### config.mk
export PLATFORM = asap7
export DESIGN_NAME = simple_rx
export DESIGN_NICKNAME = d
export VERILOG_FILES = /design/src/rtl/simple_rx.sv
export SDC_FILE = /design/constraint.sdc
export NUM_CORES = 1
export LEC_CHECK = 0
export ABC_CLOCK_PERIOD_IN_PS = 480
export BUFFER_PORTS_ARGS = -buffer_cell BUFx2_ASAP7_75t_R
export CAP_MARGIN = 0
export CORE_ASPECT_RATIO = 0.8
export CORE_MARGIN = 1.5
export CORE_UTILIZATION = 34
export CORNER = TC
export DETAILED_ROUTE_END_ITERATION = 10
export PLACE_DENSITY_LB_ADDON = 0.3
export SYNTH_ARGS = -nofsm -noshare
export SYNTH_HDL_FRONTEND = slang
export SYNTH_SLANG_ARGS = --single-unit
### constraint.sdc
# times in ps, capacitances in fF
create_clock -name _clock -period 480 [get_ports _clock]
set_input_delay 96 -clock _clock [delete_from_list [all_inputs] [get_ports _clock]]
set_output_delay 96 -clock _clock [all_outputs]
set_load 2 [all_outputs]
### src/rtl/simple_rx.sv
// 8N1 UART receiver with a one-entry valid/ready output buffer.
// Optional SIMPLE_RX_MAJORITY_EN: 2-of-3 majority vote on every bit sample.
module simple_rx #(
  parameter int clocks_per_bit = 12
) (
  input  logic       _clock,
  input  logic       _reset,
  input  logic       _in,
  output logic [7:0] _out,
  output logic       _out_valid,
  input  logic       _out_ready,
  output logic       _frame_err,
  output logic       _overrun
);

  localparam logic [7:0] DELAY_MID  = 8'(clocks_per_bit / 2);
  localparam logic [7:0] DELAY_LAST = 8'(clocks_per_bit - 1);

  typedef enum logic [1:0] {IDLE, START, DATA, STOP} state_t;

  state_t     state, state_nxt;
  logic       s1, s2;
  logic [7:0] delay, delay_nxt;
  logic [7:0] shift, shift_nxt;
  logic [2:0] count, count_nxt;
  logic       armed, armed_nxt;
  logic       deliver, ferr;
  logic       sample;

  always_ff @(posedge _clock) begin
    if (_reset) begin
      s1 <= 1'b1;
      s2 <= 1'b1;
    end else begin
      s1 <= _in;
      s2 <= s1;
    end
  end

`ifdef SIMPLE_RX_MAJORITY_EN
  // s2 one and two cycles back; together with s2 this spans the 3-cycle vote window
  logic [1:0] hist;

  always_ff @(posedge _clock) begin
    if (_reset) hist <= 2'b11;
    else        hist <= {hist[0], s2};
  end

  assign sample = (hist[1] & hist[0]) | (hist[1] & s2) | (hist[0] & s2);
`else
  assign sample = s2;
`endif

  always_ff @(posedge _clock) begin
    if (_reset) begin
      state <= IDLE;
      delay <= '0;
      count <= '0;
      shift <= '0;
      armed <= 1'b0;
    end else begin
      state <= state_nxt;
      delay <= delay_nxt;
      count <= count_nxt;
      shift <= shift_nxt;
      armed <= armed_nxt;
    end
  end

  always_comb begin
    state_nxt = state;
    delay_nxt = delay;
    count_nxt = count;
    shift_nxt = shift;
    armed_nxt = armed;
    deliver   = 1'b0;
    ferr      = 1'b0;
    case (state)
      IDLE: begin
        // a start edge only counts once the line has been seen high
        if (s2) armed_nxt = 1'b1;
        if (armed && !s2) begin
          state_nxt = START;
          delay_nxt = '0;
          armed_nxt = 1'b0;
        end
      end
      START: begin
        delay_nxt = delay + 8'd1;
        if (delay == DELAY_MID) begin
          delay_nxt = '0;
          count_nxt = '0;
          state_nxt = sample ? IDLE : DATA;
        end
      end
      DATA: begin
        delay_nxt = delay + 8'd1;
        if (delay == DELAY_LAST) begin
          shift_nxt = {sample, shift[7:1]};
          delay_nxt = '0;
          count_nxt = count + 3'd1;
          if (count == 3'd7) state_nxt = STOP;
        end
      end
      STOP: begin
        delay_nxt = delay + 8'd1;
        if (delay == DELAY_LAST) begin
          delay_nxt = '0;
          state_nxt = IDLE;
          if (sample) deliver = 1'b1;
          else        ferr    = 1'b1;
        end
      end
      default: state_nxt = IDLE;
    endcase
  end

  // holding buffer: an accept and a delivery on the same edge keeps it full
  always_ff @(posedge _clock) begin
    if (_reset) begin
      _out       <= '0;
      _out_valid <= 1'b0;
      _frame_err <= 1'b0;
      _overrun   <= 1'b0;
    end else begin
      _frame_err <= ferr;
      _overrun   <= deliver && _out_valid && !_out_ready;
      if (deliver && (!_out_valid || _out_ready)) begin
        _out       <= shift;
        _out_valid <= 1'b1;
      end else if (_out_valid && _out_ready) begin
        _out_valid <= 1'b0;
      end
    end
  end

endmodule

Word level (Yosys, flattened, before mapping)

Cells that the tools add are included.
Widths: inputs -> output; s select.

$add $sub $neg: 2
Reduce and logical (&&, ||, !) cells: 19
Bitwise operators: 2
Eq/ne operators: 11
Multiplexer cells: 22

Operators with widths:

| kind                | count |
|---|---|
| $mux 8              | 3 |
| $pmux 8 s3          | 1 |
| $mux 2              | 6 |
| $ne 2x2->1 const B  | 5 |
| $add 8x1->8 const B | 1 |
| $eq 8x3->1 const B  | 1 |
| $eq 8x4->1 const B  | 1 |
| $mux 1              | 8 |
| $pmux 2 s4          | 1 |
| $mux 3              | 2 |
| $pmux 3 s2          | 1 |
| $reduce_bool 2->1   | 3 |
| $logic_and 1x1->1   | 5 |
| $reduce_and 5->1    | 1 |
| $eq 2x2->1 const B  | 2 |
| $reduce_and 2->1    | 2 |
| $add 3x1->3 const B | 1 |
| $eq 3x3->1 const B  | 1 |
| $logic_not 1->1     | 3 |
| $reduce_and 3->1    | 1 |
| $reduce_or 3->1     | 1 |
| $eq 2x1->1 const B  | 1 |
| $logic_not 2->1     | 1 |
| $not 1->1           | 2 |
| 2 further kinds     | 2 |

Output and inout bits: 11
Register bits after elaboration: 35
Word-level logic and storage cells: 67
Input bits: 4

Logic depth before layout (Yosys ltp)

Gate-level depths: netlist (run 1).

Depth after elaboration: 5
Depth in mapped cells: 7
Depth with buffers taken out: 5

Worst setup path after synthesis (run 1)

No wires, ideal clock.

Path type: reg2reg
Start point: register delay[5]
End point: register count[2]
Buffers on the path: 0
Required time: 459.8 ps
Clock period less this slack: 271.0 ps
Cell stages (with the launch flop): 6
Setup slack: 209.0 ps
Setup time: 20.2 ps
Arrival time: 250.8 ps
Path through: DFFHQNx1 > AND4x2 > AND5x2 > AO22x1 > AO21x1 > AND3x2

Cells in the longest elaborated chain, start to end: 3
Elaborated cells on any way between the ends: 5
Classes of those cells: 4 x eq/ne; 1 x reduce/logical

Ends and longest elaborated chain:

| element                                  | RTL line | source |
|---|---|---|
| start, declared                          | 23       | `logic [7:0] delay, delay_nxt;` |
| start signal, assigned                   | 63       | `delay <= delay_nxt;` |
| $eq 8x4->1 or $eq 8x3->1 (tied branches) | 98, 90   |  |
| $ne 2x2->1 (no line)                     | --       |  |
| $reduce_and 3->1 (no line) (*)           | --       |  |
| end signal, assigned                     | 64       | `count <= count_nxt;` |
| end, declared                            | 25       | `logic [2:0] count, count_nxt;` |

Every way passes the cells marked *; elsewhere a longest branch is shown, timed or not.
A chain may end at the register's enable or synchronous reset.

Worst setup path in the final report (run 1)

Start point: register state[0]
End point: register delay[5]

Cells in the longest elaborated chain, start to end: 3
Elaborated cells on any way between the ends: 7
Classes of those cells: 4 x eq/ne; 1 x mux; 2 x reduce/logical

Ends and longest elaborated chain:

| element                   | RTL line | source |
|---|---|---|
| start, declared           | 21       | `state_t state, state_nxt;` |
| start signal, assigned    | 62       | `state <= state_nxt;` |
| $eq 2x2->1                | 78       | `case (state)` |
| $reduce_or 2->1 (no line) | --       |  |
| $pmux 8 s3                | 78       |  |

Several ways; a longest one is shown, not always the timed one.

==> reports/qor.yml, run 1 <==
timing:
  hold_viol_final: 0
  skew_ps: 4.537
  fmax_mhz: 2934
  rsz0062_at_grt: "no"
  slew_viol_final: 0
  setup_tns_ps: 0
  relSlewSlack_pct: 52.20
  min_period_over_period_pct: 71.02
  tightest_slew_ps: 153.0
  fin_crit_ps: 340.9
  setup_viol: 0
placement:
  routabilityCongestion: 0.5062
  hpwl_um: 264.4
  place_area_um2: 25.15
  place.port_buffers: 14
floorplanning:
  dieArea_um2: 127.1
  ioPinCount: 15
  die_h_um: 10.39
  start_util_pct: 36.00
  row_count: 26
  fp.dieW_um: 12.23
  core_area_um2: 64.44
power_and_ir_drop:
  ir_worst_vdd_mv: 1.547
  p_leak_nw: 24.30
  powerDensity_nw_per_um2: 6454
yosys:
  seq_area_frac_synth_pct: 44.00
  ys_warn_count: 1
  syn_area_per_cell_um2: 0.1349
  synthArstFlopShare_pct: 0
  synth_cells: 172
  ys_ff_latch: 35
  syn_nets: 176
  synth_area_um2: 23.20
  synth_ff_type: "DFFHQNx1"
  ys_types: 30
cells_and_area:
  drive_gt1_share_pct: 35.29
  mostFrequentLayoutCells: "DFFHQNx1, INVx1, OA211x2"
  area_delta_synth_final_pct: 11.63
  seqCellArea_um2: 10.21
  diodes: 0
  final_area_um2: 25.89
  multi_input_area_um2: 11.10
  final_common_cell: "DFFHQNx1"
  fillCellCount: 314
  fin_nets: 190
worst_setup_path:
  crit_chain: "NAND2x2 -> AOI21x1 -> OR5x1 -> XOR2x2 -> AND3x1"
  cp_slowest_cell: "DFFHQNx1"
  startpoint: "state[0]$_SDFFE_PP0P_"
  critical_path_arrival_ps: 382
  required_ps: 521
  crit_fanout: 19
  crit_type: "reg -> reg"
  endpoint_kind: "flop"
  cp-start-kind: "flop"
  slowest_delay_ps: 114
  reg2reg_from: "state[0]$_SDFFE_PP0P_"
routing:
  dr_total_vias: 1470
  drt_wl_total_um: 377
  drc: 0
  drtPass1Iterations: 3
  wl_per_cell_um: 1.577
  viasPerCell: 6.151
  ant_nets: 0
  drt_iter0_drc: 43
clocking:
  numCtsBuffers: 5
  cts_buffer_depth: 2
  post_cts_resized: 0
  cts_hold_buf: 0
  cts_root_buffer: "BUFx2"
  postCtsSetupBuffers: 0
  cts_tree: "built"
  clk_pin_slew_ps: 36
  cts_num_sinks: 35
  clk_latency_ps: 54
  cts_max_level: 2
global_route:
  grt_pass1_wl_um: 632
  grt_max_degree: 26
  grt_usage_pct: 3.837
  grt_pass1_vias: 1374
  overflow: 0
worst_hold_path:
  hp-class: "reg -> reg"
  hold_start: "s1$_SDFF_PP1_"
job:
  drv_cap: 0
status:
  status: "completed"
## cell type report
type,instances,share of cell area [%]
well taps,52,5.856
repair buffers,14,3.941
flip-flops and latches,35,39.41
clock inverters,2,0.6757
multi-input cells,100,42.85
inverters,30,5.068
clock buffers,6,2.196
## state kept, by name (all words and copies together) (netlist names)
signal      flops
delay           8
_frame_err      1
count           3
s2              1
shift           8
_out_valid      1
_out            8
armed           1
state           2
_overrun        1
s1              1
## report_power, final
group,total (mW),switching [mW],internal (mW)
sequential,0.0946,0.00584,0.0887
clock,0.0529,0.0314,0.0215
combinational,0.0196,0.0106,0.00900
total,0.167,0.0479,0.119
## logic make-up (layout without fill, tap and decap cells)
group,Yosys count,in the layout,synth area share [%]
and+or+nand+nor,44,44,21.50
buffers and inverters,37,52,8.171
DFF,35,35,44.00
AOI/OAI and AO/OA,53,53,24.26
xor gates and xnor gates,3,3,2.074
## critical path: cells and delay by family, from the launching register on
family | cells | cell delay, ps
and+or+nand+nor | 3 | 141
xor gates and xnor gates | 1 | 43
AOI/OAI and AO/OA | 1 | 27
DFF | 1 | 114
## cells in the mapped netlist (4+ instances only)
library cell  count  area [um^2]
OA21x2            4       0.4082
AO21x1           20        1.750
INVx1            30        1.312
OA211x2          22        2.566
DFFHQNx1         35        10.21
NOR2x1            4       0.3499
NAND2x1           9       0.7873
AND3x1            8       0.6998
AND2x2            4       0.3499
BUFx2             6       0.4374
## worst paths after layout
check / end / slack, ps / cells past startpoint
worst max register to register: delay[5]$_SDFFE_PP0P_ / 139 / 5
worst max-delay path: delay[5]$_SDFFE_PP0P_ / 139 / 5
worst min-delay path: s2$_SDFF_PP1_ / 48 / 1
worst min register to register: s2$_SDFF_PP1_ / 48 / 1
## per-layer routing
metal | track usage (%) | share of wire (%) | wire [um] | vias up
M1 | - | - | - | 620
M2 | 9.705 | 50 | 190 | 781
M3 | 6.122 | 40 | 151 | 53
M4 | 1.349 | 5.6 | 21 | 16
M5 | 1.736 | 3.4 | 13 | 0
M6 | 0 | 0 | 0 | 0
M7 | 0 | 0 | 0 | -
## metrics by stage
step	power [mW]	hold slack [ps]	util (%)	cells	setup WS, ps
final	0.1671	47.91	40.18	239	139.1
after global placement	0.1181	48.09	39.03	231	144.8
after CTS	0.1685	48.12	40.18	239	137.5
after floorplan	0.1178	45.68	-	172	209.0
after global routing	0.1720	49.87	40.18	239	123.8
after detailed placement	0.1182	48.60	39.03	231	141.2
Power figures use the tool's default switching activity.
==> inputs of run 2 (changes only) <==
--- a/config.mk
+++ b/config.mk
@@ -5,7 +5,8 @@
 export SDC_FILE = /design/constraint.sdc
 export NUM_CORES = 1
 export LEC_CHECK = 0
-export ABC_CLOCK_PERIOD_IN_PS = 480
+export ABC_AREA = 1
+export ABC_CLOCK_PERIOD_IN_PS = 280
 export BUFFER_PORTS_ARGS = -buffer_cell BUFx2_ASAP7_75t_R
 export CAP_MARGIN = 0
 export CORE_ASPECT_RATIO = 0.8
==> constraint.sdc (replaced) <==
# times in ps, capacitances in fF
create_clock -name _clock -period 280 [get_ports _clock]
set_input_delay 56 -clock _clock [delete_from_list [all_inputs] [get_ports _clock]]
set_output_delay 56 -clock _clock [all_outputs]
set_load 2 [all_outputs]
==> run 2 against run 1 <==
Die area increased by 19%. Routed wire length increased by 19%. Register-to-register slack got worse by 120 ps. Design area increased by 25%. Highest routed layer unchanged. Sequential cell count unchanged. Non-clock buffer count increased by 11.
==> reports/qor.yml, run 2 <==
status:
  status: "completed"
placement:
  place_area_um2: 31.77
  place.port_buffers: 14
  routabilityCongestion: 0.5253
  hpwl_um: 341.5
  dp.cells: 306
clocking:
  cts_hold_buf: 0
  clk_latency_ps: 52
  cts_max_level: 2
  clk_pin_slew_ps: 32
  cts_num_sinks: 35
  cts_buffer_depth: 2
  cts_root_buffer: "BUFx2"
  cts_tree: "built"
  postCtsSetupBuffers: 0
  numCtsBuffers: 5
  post_cts_resized: 0
power_and_ir_drop:
  power_frac_comb_pct: 27.0
  pwr-share-clk_pct: 22.0
  seqPwrFrac_pct: 51.0
  p_leak_nw: 29.43
  powerDensity_nw_per_um2: 10100
  ir_worst_vdd_mv: 2.298
  p_int_uw: 211.1
  p_sw_uw: 115.0
  switching_share_pct: 35.27
floorplanning:
  dieArea_um2: 150.6
  ioPinCount: 15
  fp.dieW_um: 13.35
  start_util_pct: 34.89
  row_count: 30
  die_h_um: 11.28
  core_area_um2: 83.54
worst_setup_path:
  crit-reg2reg-capture: "shift[7]$_SDFFE_PP0P_"
  slowest_delay_ps: 77
  r2r_slack_ps: 22
  crit_fanout: 16
  crit_chain: "INVx1 -> NOR2x1 -> NAND2x2 -> BUFx6f -> AND2x2 -> OA21x2"
  r2r_cells: 6
  crit_type: "reg -> reg"
  cp_slowest_cell: "DFFHQNx1"
  cp-start-kind: "flop"
  critical_path_arrival_ps: 299
  required_ps: 321
  endpoint_kind: "flop"
  reg2reg_from: "state[0]$_SDFFE_PP0P_"
cells_and_area:
  area_delta_synth_final_pct: 10.76
  diodes: 0
  seqCellArea_um2: 10.21
  instances_no_fill: 313
  fillCellCount: 420
  multi_input_area_um2: 16.02
  reg_top3: "_out x8, delay x8, shift x8"
  final_area_um2: 32.28
  drive_gt1_share_pct: 30.43
  mostFrequentLayoutCells: "INVx1, DFFHQNx1, NOR2x1"
  fin_nets: 257
  final_common_cell: "INVx1"
yosys:
  synth_area_um2: 29.15
  synth_common_cells: "INVx1, DFFHQNx1, NOR2x1, AOI21x1, OAI21x1"
  syn_area_per_cell_um2: 0.1262
  synth_area_leaders: "DFFHQNx1, NOR2x1, AOI21x1, NAND3x1, OAI21x1"
  synthArstFlopShare_pct: 0
  ys_types: 25
  ys_warn_count: 1
  seq_area_frac_synth_pct: 35.02
  synth.most_common_cell: "INVx1"
  syn_nets: 235
  synth.largest_area_cell: "DFFHQNx1"
  synth_top_area_share_pct: 35.02
  ys_ff_latch: 35
  synth_ff_type: "DFFHQNx1"
  synth_cells: 231
timing:
  setup_viol: 0
  relSlewSlack_pct: 67.13
  slew_viol_final: 0
  setup_tns_ps: 0
  min_period_over_period_pct: 92.16
  rsz0062_at_grt: "no"
  fin_crit_ps: 258.1
  hold_viol_final: 0
  fmax_mhz: 3875
  skew_ps: 4.798
  tightest_slew_ps: 105.2
routing:
  ant_nets: 0
  drt_wl_total_um: 450
  drc: 0
  viasPerCell: 5.601
  wl_per_cell_um: 1.438
  drtPass1Iterations: 2
  drt_iter0_drc: 26
  dr_total_vias: 1753
job:
  drv_cap: 0
global_route:
  grt_usage_pct: 3.919
  grt_max_degree: 17
  overflow: 0
  grt_pass1_wl_um: 763
  grt_pass1_vias: 1652
worst_hold_path:
  holdPathStages: 2
  hold_start: "_in"
  hp-class: "in -> reg"
  hold_path_end: "s1$_SDFF_PP1_"
-- run 2: cell count changes in the layout (fill, tap and decap cells not counted), sizes merged, moves of 11 or more --
| cell | delta |
|---|---|
| NOR2 | +32 |
| AO21 | -15 |
| BUF | +11 |
| OA211 | -22 |
| AND2 | +12 |
| AOI21 | +17 |
| NAND3 | +12 |
| OAI21 | +13 |
-- run 2: critical path, delay by kind of cell, from the launching register on --
family | cells | cell delay (ps)
buffers and inverters | 2 | 62
flip-flops | 1 | 77
AO/OA/AOI/OAI | 1 | 20
AND/OR/NAND/NOR | 3 | 84
-- run 2: cells by family (layout without fill, tap and decap cells) --
| kind of cell | Yosys count | after routing | synth area share, % |
|---|---|---|---|
| AND/OR/NAND/NOR | 90 | 90 | 32.47 |
| XOR/XNOR | 5 | 5 | 2.751 |
| buffers and inverters | 49 | 71 | 10.01 |
| AO/OA/AOI/OAI | 52 | 52 | 19.76 |
| flip-flops | 35 | 35 | 35.02 |
-- run 2: layout make-up --
type,count,share of cell area [%]
flip-flops and latches,35,31.62
clock inverters,1,0.2258
multi-input cells,147,49.64
inverters,39,5.420
well taps,60,5.420
repair buffers,25,6.323
clock buffers,6,1.355
-- run 2: metal layers --
metal,share of wire (%),GRT usage (%),vias up,routed length (um)
M7,0,0,-,0
M6,0,0,0,0
M5,2.4,1.310,0,11
M4,6.9,1.599,12,31
M3,41,6.580,53,185
M2,49,9.700,927,221
M1,-,-,761,-
-- run 2: how the worst max path moves through the flow --
| stage | startpoint | end | slack, ps |
|---|---|---|---|
| 2_1_floorplan | delay[5]$_SDFFE_PP0P_ | shift[5]$_SDFFE_PP0P_ | 31 |
| 3_3_place_gp | state[1]$_SDFFE_PP0P_ | count[0]$_SDFFE_PP0P_ | 23 |
| 3_5_place_dp | state[0]$_SDFFE_PP0P_ | shift[7]$_SDFFE_PP0P_ | 25 |
| 4_1_cts | state[0]$_SDFFE_PP0P_ | shift[7]$_SDFFE_PP0P_ | 24 |
| 5_1_grt | state[0]$_SDFFE_PP0P_ | shift[7]$_SDFFE_PP0P_ | 14 |
| 6_report | state[0]$_SDFFE_PP0P_ | shift[7]$_SDFFE_PP0P_ | 22 |
-- run 2: through the flow --
step                hold WS, ps  utilization, %  total power [mW]  setup WS (ps)
floorplan                 45.68               -            0.2582          30.69
global route              16.90           38.64            0.3378          14.47
global placement          46.01           38.03            0.2611          23.23
finish                    21.35           38.64            0.3262          21.94
CTS                       19.79           38.64            0.3283          23.92
detailed placement        45.99           38.03            0.2612          25.47
-- run 2: power groups by stage --
stage               Clock, mW  Combinational [mW]  Sequential (mW)
finish                 0.0717              0.0882            0.166
global route           0.0777              0.0932            0.167
CTS                    0.0738              0.0883            0.166
detailed placement          0              0.0883            0.173
global placement            0              0.0883            0.173
floorplan                   0              0.0881            0.170
